**config.mk**
```make
export PLATFORM = asap7
export DESIGN_NAME = multdiv_unit
export DESIGN_NICKNAME = d
export VERILOG_FILES = /design/src/rtl/multdiv_pkg.sv /design/src/rtl/multdiv_core.sv /design/src/rtl/multdiv_unit.sv
export SDC_FILE = /design/constraint.sdc
export NUM_CORES = 1
export LEC_CHECK = 0
export ABC_AREA = 1
export BUFFER_PORTS_ARGS = -buffer_cell BUFx2_ASAP7_75t_R
export CAP_MARGIN = 0
export CORE_ASPECT_RATIO = 0.75
export CORE_UTILIZATION = 43
export CORNER = TC
export DETAILED_ROUTE_END_ITERATION = 7
export PLACE_DENSITY = 0.61
export SETUP_SLACK_MARGIN = 5.0
export SYNTH_ARGS = -nofsm -noshare
export SYNTH_HDL_FRONTEND = slang
export SYNTH_SLANG_ARGS = --single-unit
```
**constraint.sdc**
```tcl
# times in ps, capacitances in fF
create_clock -name clock -period 1940 [get_ports clock]
set_clock_uncertainty 15 [all_clocks]
set_input_delay 388 -clock clock [delete_from_list [all_inputs] [get_ports clock]]
set_output_delay 388 -clock clock [all_outputs]
set_load 0.5 [all_outputs]
```
**src/rtl/multdiv_pkg.sv**
```systemverilog
// Shared constants for the iterative multiply/divide unit: opcodes, FSM encoding
// and a magnitude helper used when latching signed operands.
package multdiv_pkg;

  localparam int WIDTH = 32;

  localparam logic [4:0] OP_MUL = 5'b00110;
  localparam logic [4:0] OP_DIV = 5'b00111;

  localparam logic [1:0] ST_IDLE = 2'b00;
  localparam logic [1:0] ST_BUSY = 2'b01;
  localparam logic [1:0] ST_DONE = 2'b10;

  localparam logic [4:0] LAST_ITER = 5'd31;

  // Magnitude of a two's complement value; 32'h80000000 maps to itself as unsigned 2^31.
  function automatic logic [WIDTH-1:0] mag32(input logic [WIDTH-1:0] v);
    return v[WIDTH-1] ? (32'd0 - v) : v;
  endfunction

endpackage

```
**src/rtl/multdiv_core.sv**
```systemverilog
// Datapath for the md unit: one radix-2 shift-add (multiply) or restoring
// shift-subtract (divide) step per cycle on unsigned magnitudes.
module multdiv_core
  import multdiv_pkg::*;
(
  input  logic                 clock,
  input  logic                 reset,
  input  logic                 load_i,
  input  logic                 step_i,
  input  logic                 is_div_i,
  input  logic [WIDTH-1:0]     mag_a_i,
  input  logic [WIDTH-1:0]     mag_b_i,
  output logic [2*WIDTH-1:0]   acc_next_o,
  output logic [4:0]           count_o
);

  logic [2*WIDTH-1:0] acc_q, acc_d;
  logic [WIDTH-1:0]   opnd_q, opnd_d;
  logic               is_div_q, is_div_d;
  logic [4:0]         cnt_q, cnt_d;

  logic [2*WIDTH-1:0] step_s;
  logic [2*WIDTH:0]   shl_s;
  logic [WIDTH+1:0]   diff_s;
  logic [WIDTH:0]     sum_s;

  // Single iteration: acc holds {partial, multiplier} or {remainder, dividend/quotient}
  always_comb begin
    step_s = acc_q;
    shl_s  = {acc_q, 1'b0};
    diff_s = {1'b0, shl_s[2*WIDTH:WIDTH]} - {2'b00, opnd_q};
    sum_s  = {1'b0, acc_q[2*WIDTH-1:WIDTH]} + (acc_q[0] ? {1'b0, opnd_q} : {(WIDTH+1){1'b0}});
    if (is_div_q) begin
      if (!diff_s[WIDTH+1]) begin
        step_s = {diff_s[WIDTH-1:0], shl_s[WIDTH-1:1], 1'b1};
      end else begin
        step_s = shl_s[2*WIDTH-1:0];
      end
    end else begin
      step_s = {sum_s, acc_q[WIDTH-1:1]};
    end
  end

  always_comb begin
    acc_d    = acc_q;
    opnd_d   = opnd_q;
    is_div_d = is_div_q;
    cnt_d    = cnt_q;
    if (load_i) begin
      acc_d    = {{WIDTH{1'b0}}, (is_div_i ? mag_a_i : mag_b_i)};
      opnd_d   = is_div_i ? mag_b_i : mag_a_i;
      is_div_d = is_div_i;
      cnt_d    = 5'd0;
    end else if (step_i) begin
      acc_d = step_s;
      cnt_d = cnt_q + 5'd1;
    end else begin
      acc_d = acc_q;
    end
  end

  always_ff @(posedge clock or posedge reset) begin
    if (reset) begin
      acc_q    <= {(2*WIDTH){1'b0}};
      opnd_q   <= {WIDTH{1'b0}};
      is_div_q <= 1'b0;
      cnt_q    <= 5'd0;
    end else begin
      acc_q    <= acc_d;
      opnd_q   <= opnd_d;
      is_div_q <= is_div_d;
      cnt_q    <= cnt_d;
    end
  end

  assign acc_next_o = step_s;
  assign count_o    = cnt_q;

endmodule

```
**src/rtl/multdiv_unit.sv**
```systemverilog
// Execute-stage multiply/divide unit: FSM, operand sign latch, result sign fix-up
// and exception detection around the iterative multdiv_core datapath.
module multdiv_unit
  import multdiv_pkg::*;
(
  input  logic             clock,
  input  logic             reset,
  input  logic             flush,
  input  logic [WIDTH-1:0] dataA_from_dx,
  input  logic [WIDTH-1:0] dataB_from_dx,
  input  logic [4:0]       ALUOp_from_dx,
  input  logic [4:0]       regDst_from_dx,
  output logic             stall_md,
  output logic             md_ready,
  output logic [WIDTH-1:0] md_result,
  output logic             md_exception,
  output logic [4:0]       md_regDst
);

  logic [1:0]         state_q, state_d;
  logic               neg_q, neg_d;
  logic               is_div_q, is_div_d;
  logic               ovf_q, ovf_d;
  logic [4:0]         rd_q, rd_d;
  logic [WIDTH-1:0]   result_q, result_d;
  logic               exc_q, exc_d;
  logic [4:0]         rd_out_q, rd_out_d;

  logic               is_md_op_s, start_s, div_zero_s, finish_s;
  logic [2*WIDTH-1:0] acc_next_s;
  logic [4:0]         count_s;
  logic [WIDTH-1:0]   fix_result_s;
  logic               fix_exc_s;

  // Reset gates start so stall_md falls at once even with the md op still in D/X
  assign is_md_op_s = (ALUOp_from_dx == OP_MUL) || (ALUOp_from_dx == OP_DIV);
  assign start_s    = ~reset & (state_q == ST_IDLE) & ~flush & is_md_op_s;
  assign div_zero_s = (ALUOp_from_dx == OP_DIV) && (dataB_from_dx == 32'd0);
  assign finish_s   = (state_q == ST_BUSY) & ~flush & (count_s == LAST_ITER);

  multdiv_core u_core (
    .clock      (clock),
    .reset      (reset),
    .load_i     (start_s),
    .step_i     ((state_q == ST_BUSY) & ~flush),
    .is_div_i   (ALUOp_from_dx == OP_DIV),
    .mag_a_i    (mag32(dataA_from_dx)),
    .mag_b_i    (mag32(dataB_from_dx)),
    .acc_next_o (acc_next_s),
    .count_o    (count_s)
  );

  always_comb begin
    state_d = state_q;
    case (state_q)
      ST_IDLE: begin
        if (start_s) begin
          state_d = div_zero_s ? ST_DONE : ST_BUSY;
        end else begin
          state_d = ST_IDLE;
        end
      end
      ST_BUSY: begin
        if (flush) begin
          state_d = ST_IDLE;
        end else if (count_s == LAST_ITER) begin
          state_d = ST_DONE;
        end else begin
          state_d = ST_BUSY;
        end
      end
      ST_DONE: state_d = ST_IDLE;
      default: state_d = ST_IDLE;
    endcase
  end

  // Product magnitude must fit 2^31-1 (positive) or 2^31 (negative); div only overflows on MIN/-1
  always_comb begin
    fix_result_s = neg_q ? (32'd0 - acc_next_s[WIDTH-1:0]) : acc_next_s[WIDTH-1:0];
    if (is_div_q) begin
      fix_exc_s = ovf_q;
    end else if (neg_q) begin
      fix_exc_s = (acc_next_s > 64'h0000_0000_8000_0000);
    end else begin
      fix_exc_s = (acc_next_s > 64'h0000_0000_7FFF_FFFF);
    end
  end

  always_comb begin
    neg_d    = neg_q;
    is_div_d = is_div_q;
    ovf_d    = ovf_q;
    rd_d     = rd_q;
    result_d = result_q;
    exc_d    = exc_q;
    rd_out_d = rd_out_q;
    if (start_s) begin
      neg_d    = dataA_from_dx[WIDTH-1] ^ dataB_from_dx[WIDTH-1];
      is_div_d = (ALUOp_from_dx == OP_DIV);
      ovf_d    = (dataA_from_dx == 32'h8000_0000) && (dataB_from_dx == 32'hFFFF_FFFF);
      rd_d     = regDst_from_dx;
    end else begin
      rd_d = rd_q;
    end
    if (start_s && div_zero_s) begin
      result_d = 32'd0;
      exc_d    = 1'b1;
      rd_out_d = regDst_from_dx;
    end else if (finish_s) begin
      result_d = fix_result_s;
      exc_d    = fix_exc_s;
      rd_out_d = rd_q;
    end else begin
      result_d = result_q;
    end
  end

  always_ff @(posedge clock or posedge reset) begin
    if (reset) begin
      state_q  <= ST_IDLE;
      neg_q    <= 1'b0;
      is_div_q <= 1'b0;
      ovf_q    <= 1'b0;
      rd_q     <= 5'd0;
      result_q <= {WIDTH{1'b0}};
      exc_q    <= 1'b0;
      rd_out_q <= 5'd0;
    end else begin
      state_q  <= state_d;
      neg_q    <= neg_d;
      is_div_q <= is_div_d;
      ovf_q    <= ovf_d;
      rd_q     <= rd_d;
      result_q <= result_d;
      exc_q    <= exc_d;
      rd_out_q <= rd_out_d;
    end
  end

  assign stall_md     = start_s | (state_q == ST_BUSY);
  assign md_ready     = (state_q == ST_DONE) & ~flush;
  assign md_result    = result_q;
  assign md_exception = exc_q;
  assign md_regDst    = rd_out_q;

endmodule

```
==> impl_metrics.tcl, run 1 <==
set metrics [dict create \
    synth_most_common_cell "INVx1" \
    die_area_sq_um 749 \
    clk_pin_slew_worst_paths_ps 13 \
    worstSetupPathType "in2out" \
    die_w_um 31.3 \
    regArea_sq_um 56.5 \
    ir_drop_mv 1.04 \
    routed_via_density 7.82 \
    rsz0062_at_grt "no" \
    critPathLaunchType "input pin" \
    instances_no_fill 2795 \
    cts_tree "done" \
    yosys_most_used_dff "DFFASRHQNx1" \
    cts_setup_buffers 0 \
    grt_start_max_net_pins 111 \
    root_buffer "BUFx8" \
    grt_pass1_wl_um 11100 \
    clk_latency_ps 83 \
    fin_nets 2658 \
    yosys.area.top_type "DFFASRHQNx1" \
    maxCapViolCount 0 \
    vias 21900 \
    diodes 0 \
    drive_above_1_share_pct 20.9 \
    ys_types 45 \
    crit_path_max_fanout 41 \
    cts_hold_buf 0 \
    leakagePower_nw 209 \
    clockBufferDepth 2 \
    finalWirelength_um 7540 \
    fin_crit_ps 1017 \
    cts_buffers 17 \
    fmax_ghz 0.983 \
    overflow 0 \
    tightest_slew_ps 287 \
    detail-route-antenna-nets 0 \
    avgSynthCellArea_sq_um 0.116 \
    grt_pass1_vias 19200 \
    grt_usage_pct 11.9 \
    crit_required_ps 1537 \
    power_density_mw_per_mm2 3200 \
    num-fill-cells 3428 \
    start_util_pct 43.2 \
    synth.top_cells.by_count "INVx1 (349), NAND2x1 (310), NOR2x1 (309)" \
    synth_area_leaders "DFFASRHQNx1 (20%), NAND2x1 (9.8%), NOR2x1 (9.8%)" \
    async_flop_share_pct 100 \
    port_buffers 116 \
    worstHoldPathType "reg2reg" \
    fp-row-count 81 \
    core_sq_um 639 \
    setup_viol 0 \
    routed-wl-m3_um 3170 \
    m4WireLength_um 1050 \
    ys_ff_latch 149 \
    htreeDepth 4 \
    cts_sinks 149 \
    drt_iter0_markers 472 \
    hold_viol 0 \
    dpl.hpwl_um 6210 \
    tns_ps 0 \
    place.gp.congestion 0.632 \
    syn_area_sq_um 276 \
    fin_area_sq_um 296 \
    dp_cells 2763 \
    max-slew-margin-rel_pct 10.4 \
    drc_errors 0 \
    postCtsResizedCells 0 \
    final.period_utilization_pct 52.4 \
    placed_area_sq_um 289 \
    synth_seq_area_share_pct 20.4 \
    die_h_um 24.0 \
    synth_top_area_share_pct 20.4 \
    first_pass_iters 6 \
    setup_slack_ps 923 \
    holdWs_ps 41.8 \
    slew_viol_final 0 \
    syn_to_final_growth_pct 7.30 \
    dpl_worst_slack_ps 930 \
    io_pins 117 \
    multi_input_area_sq_um 195 \
    cp_data_arrival_time_ps 615 \
    synth-warning-count 1 \
    outcome "completed" \
    cp-end-kind "output port" \
    m2_length_um 3200 \
    netlist_instances 2392 \
    wl_per_cell_um 2.70 \
]
cells by family after synthesis:
logic type / count (synthesis) / share of synthesized area (%)
XOR/XNOR: 189 / 11.0
buffers and inverters: 471 / 9.10
AO/OA/AOI/OAI: 698 / 29.3
adder cells (fa/ha/maj): 4 / 0.243
AND/OR/NAND/NOR: 880 / 29.9
other: 1 / 0.0158
flip-flops: 149 / 20.4
power breakdown:
part / total, mW / internal, mW / switching, mW / leakage [nW]
clock network: 0.115 / 0.0707 / 0.0445 / 10.8
logic: 0.674 / 0.259 / 0.415 / 172
registers: 0.158 / 0.108 / 0.0497 / 25.5
final timing paths:
kind,start,slack [ps],to,cells past startpoint
worst max-delay path,reset,923,stall_md,6
worst min-delay path,u_core.acc_q[14],42,u_core.acc_q[14],1
worst max register to register,u_core.acc_q[0],1229,md_exception,20
worst min register to register,u_core.acc_q[14],42,u_core.acc_q[14],1
max in group asynchronous,reset,1421,u_core.acc_q[33],3
min in group asynchronous,reset,309,md_result[29],2
critical path: stages:
cell and delay [ps]:
BUFx2 19, INVx4 38, AND4x1 69, AND2x2 43, AO21x1 22, BUFx2 19
flip-flops by register name, summed over array words and instances, names as in the netlist:
signal,cells
neg_q,1
u_core.opnd_q,32
md_exception,1
md_result,32
ovf_q,1
u_core.count_o,5
state_q,2
u_core.acc_q,64
md_regDst,5
rd_q,5
is_div_q,1
stage by stage:
step / power [mW] / util (%)
after global placement: 0.822 / 45.3
final: 0.947 / 46.4
after CTS: 0.944 / 46.4
after detailed placement: 0.827 / 45.3
after global routing: 0.982 / 46.4
after floorplan: 0.759 / -
per-layer routing:
layer,global-route usage (%),part of all wire (%)
M2,32.6,42
M5,1.31,1.3
M7,0,0
M3,20.3,42
M6,0.206,0.19
M4,4.56,14
cell type report:
cell class / count / share of cell area (%)
tap: 203 / 2.00
sequential: 149 / 19.1
inverter: 362 / 5.44
timing repair buffer: 129 / 3.26
multi-input combinational: 1771 / 65.6
tie: 149 / 2.20
clock inverter: 9 / 0.266
clock buffer: 23 / 2.14
layout by cell type (no fill, tap or decap), types with 7 or more instances in the layout:
master / instances
NOR2x1: 309
OAI21x1: 201
AO32x1: 10
AOI22x1: 25
BUFx3: 12
NOR2x2: 8
AO22x1: 11
AO21x1: 109
INVx1: 344
OR3x1: 23
DFFASRHQNx1: 149
AO221x1: 31
AND3x1: 48
BUFx16f: 16
XOR2x2: 144
BUFx2: 117
NOR3x1: 8
XNOR2x1: 11
XNOR2x2: 34
NAND2x2: 13
AND4x1: 17
NAND2x1: 310
INVx2: 16
AND2x2: 78
OAI22x1: 36
AND5x1: 8
OA21x2: 67
TIEHIx1: 149
NAND3x1: 37
AOI21x1: 191
OR2x2: 7
No activity file was read; power rests on OpenSTA's default activity.
==> inputs of run 2 (changes only) <==
==> constraint.sdc (replaced) <==
# times in ps, capacitances in fF
create_clock -name clock -period 952 [get_ports clock]
set_clock_uncertainty 15 [all_clocks]
set_input_delay 190.4 -clock clock [delete_from_list [all_inputs] [get_ports clock]]
set_output_delay 190.4 -clock clock [all_outputs]
set_load 0.5 [all_outputs]
==> run 2 against run 1 <==
  * Combinational power up 100%
  * Sequential cell count unchanged
  * Wire length up 0.62%
==> impl_metrics.tcl, run 2 (synthesis gave the netlist of run 1 again) <==
set metrics [dict create \
    max-slew-margin-rel_pct 11.8 \
    m4WireLength_um 1100 \
    setup_slack_ps 272 \
    die_w_um 31.3 \
    setup_viol 0 \
    cts_setup_buffers 0 \
    drc_errors 0 \
    root_buffer "BUFx8" \
    cts_tree "done" \
    grt_pass1_vias 19200 \
    final_cell_mix "INVx1 (344), NAND2x1 (310), NOR2x1 (309)" \
    path_buf_inv 2 \
    critical_path_cell_count 13 \
    cts_sinks 149 \
    die_h_um 24.0 \
    crit_end "md_regDst[4]" \
    drt_iter0_markers 411 \
    m2_length_um 3180 \
    layout_commonest_cell "INVx1" \
    fp-row-count 81 \
    port_buffers 116 \
    crit_required_ps 989 \
    routed_via_density 7.87 \
    dpl_worst_slack_ps 202 \
    clockBufferDepth 2 \
    crit_slowest_cell "NOR2x1" \
    largest_reg_flops 64 \
    final.period_utilization_pct 71.4 \
    reg2reg_depth 20 \
    cpPeakStageDelay_ps 95 \
    place.gp.congestion 0.631 \
    slew_viol_final 0 \
    cp-startpoint "dataB_from_dx[3]" \
    leakagePower_nw 209 \
    grt_pass1_wl_um 11200 \
    htreeDepth 4 \
    finalWirelength_um 7580 \
    io_pins 117 \
    diodes 0 \
    start_util_pct 43.2 \
    power_density_mw_per_mm2 6500 \
    top_register "u_core.acc_q" \
    fin_nets 2661 \
    crit_path_cell_trace "BUFx2, OR5x1, OR3x1, OR3x1, NOR2x1, AND2x2, NAND2x1, OR3x1, NOR2x1, NOR2x1, INVx2, OAI21x1, OAI21x1" \
    die_area_sq_um 749 \
    dpl.hpwl_um 6290 \
    detail-route-antenna-nets 0 \
    postCtsResizedCells 0 \
    drive_above_1_share_pct 21.0 \
    grt_usage_pct 12.0 \
    syn_to_final_growth_pct 7.57 \
    cts_hold_buf 0 \
    overflow 0 \
    cp-end-kind "flop" \
    tns_ps 0 \
    fin_crit_ps 680 \
    reg2reg_from "u_core.acc_q[0]" \
    first_pass_iters 4 \
    vias 22000 \
    cp_data_arrival_time_ps 717 \
    num-fill-cells 3475 \
    cts_buffers 17 \
    grt_start_max_net_pins 80 \
    rsz0062_at_grt "no" \
    r2r-end "md_exception" \
    crit_path_max_fanout 31 \
    core_sq_um 639 \
    crit_family "simple AND/OR/NAND/NOR gates" \
    tightest_slew_ps 282 \
    routed-wl-m3_um 3190 \
    hold_viol 0 \
    r2r_setup_slack_ps 276 \
    outcome "completed" \
    ir_drop_mv 2.00 \
    wl_per_cell_um 2.71 \
    maxCapViolCount 0 \
    clk_pin_slew_worst_paths_ps 15 \
    critPathLaunchType "input pin" \
    fmax_ghz 1.47 \
    worstHoldPathType "reg2reg" \
    clk_latency_ps 84 \
    worstSetupPathType "in2reg" \
]
run 2: worst min-delay path by stage:
stage | startpoint | endpoint | slack, ps | cells past startpoint
global route | rd_q[0] | md_regDst[0] | 39 | 1
detailed placement | u_core.acc_q[14] | u_core.acc_q[14] | 42 | 1
finish | rd_q[0] | md_regDst[0] | 37 | 1
global placement | u_core.acc_q[14] | u_core.acc_q[14] | 42 | 1
CTS | rd_q[0] | md_regDst[0] | 38 | 1
floorplan | md_result[6] | md_result[6] | 39 | 1
run 2: per-stage QoR:
stage	total power [mW]	std cells	cell area [sq um]	hold slack (ps)	util (%)
4_1_cts	1.93	2798	297	38.2	46.5
5_1_grt	2.00	2798	297	39.5	46.5
6_report	1.93	2798	297	36.8	46.5
3_5_place_dp	1.69	2766	290	42.1	45.3
3_3_place_gp	1.68	2766	290	41.5	45.3
2_1_floorplan	1.55	2540	283	39.0	-
run 2: power breakdown:
part / internal, mW / leakage, nW / switching, mW
Combinational: 0.528 / 173 / 0.853
Sequential: 0.220 / 25.5 / 0.0952
Clock: 0.141 / 10.8 / 0.0954
run 2: worst reg2reg max path, stage by stage (launching register included):
cell and delay (ps):
DFFASRHQNx1 93, BUFx3 66, NOR2x1 104, XOR2x2 47, INVx1 18, NOR2x1 22
NAND2x1 33, NOR2x1 28, NAND2x1 22, INVx1 12, NAND2x1 17, NAND3x1 14
AOI21x1 20, AOI21x1 27, NAND2x1 19, NOR2x1 14, NAND2x1 17, NOR2x1 14
NAND2x1 19, OAI21x1 14, AOI21x1 17
run 2: cell type report:
class	instances	area [sq um]	share of cell area [%]
inverters	362	16.1	5.43
flip-flops and latches	149	56.5	19.0
tie cells	149	6.52	2.19
clock buffers	21	6.07	2.04
clock inverters	11	1.49	0.500
repair buffers	132	9.97	3.36
multi-input cells	1771	195	65.5
well taps	203	5.92	1.99
run 2: layer usage:
layer	global-route usage [%]	part of all wire, %	vias to the layer above
M7	0	0	-
M6	0	0.026	0
M5	1.74	1.6	2
M4	4.56	14	129
M3	20.6	42	1565
M2	32.6	42	12300
M1	-	-	8002
==> inputs of run 3 (changes only) <==
==> constraint.sdc (replaced) <==
# times in ps, capacitances in fF
create_clock -name clock -period 665 [get_ports clock]
set_clock_uncertainty 15 [all_clocks]
set_input_delay 133 -clock clock [delete_from_list [all_inputs] [get_ports clock]]
set_output_delay 133 -clock clock [all_outputs]
set_load 0.5 [all_outputs]
==> run 3 against run 2 <==
  * Clock-buffer cell count increased by 2
  * Power rose by 43%
  * Register-to-register slack got worse by 230 ps
  * Critical endpoint is now md_exception
  * Sequential cell count unchanged
  * Critical path depth up 7
==> impl_metrics.tcl, run 3 (synthesis gave the netlist of run 1 again) <==
set metrics [dict create \
    instances_no_fill 2811 \
    total_power_mw 2.76 \
    cpPeakStageDelay_ps 77 \
    maxCapViolCount 0 \
    fin_area_sq_um 298 \
    cts_sinks 149 \
    cp-startpoint "u_core.acc_q[0]" \
    die_h_um 24.0 \
    crit_family "simple AND/OR/NAND/NOR gates" \
    largest_reg_flops 64 \
    die_area_sq_um 749 \
    detail-route-antenna-nets 0 \
    grt_start_max_net_pins 92 \
    worstSetupPathType "reg2reg" \
    layout_commonest_cell "INVx1" \
    p_sw_share_pct 53.8 \
    cpMostUsedCell "NAND2x1" \
    grt_pass1_wl_um 11200 \
    overflow 0 \
    tns_ps 0 \
    cts_buffers 17 \
    grt_usage_pct 12.0 \
    place.gp.congestion 0.637 \
    ir_drop_mv 2.85 \
    max-slew-margin-rel_pct 33.6 \
    reg2reg_from "u_core.acc_q[0]" \
    finalWirelength_um 7610 \
    first_pass_iters 7 \
    seqPwrFrac_pct 16.2 \
    wl_per_cell_um 2.71 \
    use_m3_pct 20.6 \
    htreeDepth 4 \
    slew_viol_final 0 \
    num-fill-cells 3418 \
    cp-end-kind "flop" \
    setup_viol 0 \
    routed-wl-m3_um 3210 \
    crit_path_max_fanout 40 \
    io_pins 117 \
    multi_input_area_sq_um 195 \
    m2_length_um 3250 \
    placed_area_sq_um 291 \
    routed_via_density 7.88 \
    p_comb_share_pct 71.8 \
    crit_path_cell_trace "BUFx10, NOR2x1, XOR2x2, INVx1, NOR2x1, NAND2x1, NOR2x1, NAND2x1, INVx1, NAND2x1, NAND3x1, AOI21x1, AOI21x1, NAND2x1, NOR2x1, NAND2x1, NOR2x1, NAND2x1, OAI21x1, AOI21x1" \
    regArea_sq_um 56.5 \
    critical_path_cell_count 20 \
    rsz0062_at_grt "no" \
    die_w_um 31.3 \
    power_density_mw_per_mm2 9270 \
    p_clk_share_pct 12.1 \
    cts_hold_buf 0 \
    final.period_utilization_pct 93.2 \
    crit_required_ps 710 \
    r2r_setup_slack_ps 45 \
    cp_data_arrival_time_ps 665 \
    cts_tree "done" \
    dpl.hpwl_um 6300 \
    syn_to_final_growth_pct 7.94 \
    diodes 0 \
    reg2reg_depth 20 \
    dp_cells 2779 \
    root_buffer "BUFx8" \
    fin_crit_ps 620 \
    switching_power_mw 1.49 \
    hold_viol 0 \
    drc_errors 0 \
    worstHoldPathType "in2async" \
    tightest_slew_ps 213 \
    port_buffers 116 \
    vias 22100 \
    grt-busiest-layer "M2" \
    fmax_ghz 1.61 \
    gr-usage-m2_pct 33.1 \
    clk_pin_slew_worst_paths_ps 17 \
    final_cell_mix "INVx1 (344), NAND2x1 (310), NOR2x1 (309)" \
    crit_end "md_exception" \
    leakagePower_nw 212 \
    start_util_pct 43.2 \
    core_sq_um 639 \
    fin_nets 2674 \
    r2r-end "md_exception" \
    m4_usage_pct 4.17 \
    postCtsResizedCells 0 \
    cts_setup_buffers 0 \
    clockBufferDepth 2 \
    intPower_mw 1.28 \
    m4WireLength_um 1040 \
    top_register "u_core.acc_q" \
    fp-row-count 81 \
    critPathLaunchType "flop" \
    drt_iter0_markers 443 \
    path_buf_inv 3 \
    grt_pass1_vias 19200 \
    drive_above_1_share_pct 21.4 \
    crit_slowest_cell "DFFASRHQNx1" \
    outcome "completed" \
    clk_latency_ps 85 \
]
run 3: worst min path at each step:
stage,endpoint,slack (ps),depth (start not counted),startpoint
finish,u_core.acc_q[57],34,2,reset
global route,u_core.acc_q[57],32,2,reset
CTS,u_core.acc_q[57],30,2,reset
detailed placement,u_core.acc_q[14],43,1,u_core.acc_q[14]
global placement,u_core.acc_q[14],42,1,u_core.acc_q[14]
floorplan,md_result[6],39,1,md_result[6]
run 3: final cells by class:
type	instances	area share, %
multi-input combinational	1771	65.3
sequential	149	18.9
inverter	362	5.41
timing repair buffer	145	3.86
tie	149	2.19
clock buffer	23	2.09
tap	203	1.98
clock inverter	9	0.269
run 3: per-layer routing:
metal / share of wire (%) / up-vias
M1: - / 8031
M6: 0 / 0
M4: 14 / 131
M3: 42 / 1497
M5: 1.6 / 0
M7: 0 / -
M2: 43 / 12500
run 3: power groups by stage:
stage | combinational [mW] | clock [mW] | sequential [mW]
after global routing | 2.06 | 0.345 | 0.454
after CTS | 1.97 | 0.335 | 0.447
after global placement | 1.95 | 0 | 0.451
after detailed placement | 1.97 | 0 | 0.452
final | 1.98 | 0.334 | 0.447
after floorplan | 1.84 | 0 | 0.372
run 3: stage by stage:
stage / hold slack [ps] / util (%) / setup slack (ps)
3_5_place_dp: 43.2 / 45.6 / 55.5
3_3_place_gp: 41.7 / 45.6 / 61.4
2_1_floorplan: 39.0 / - / 22.5
5_1_grt: 31.7 / 46.7 / 40.4
4_1_cts: 30.3 / 46.7 / 69.7
6_report: 33.6 / 46.7 / 45.1
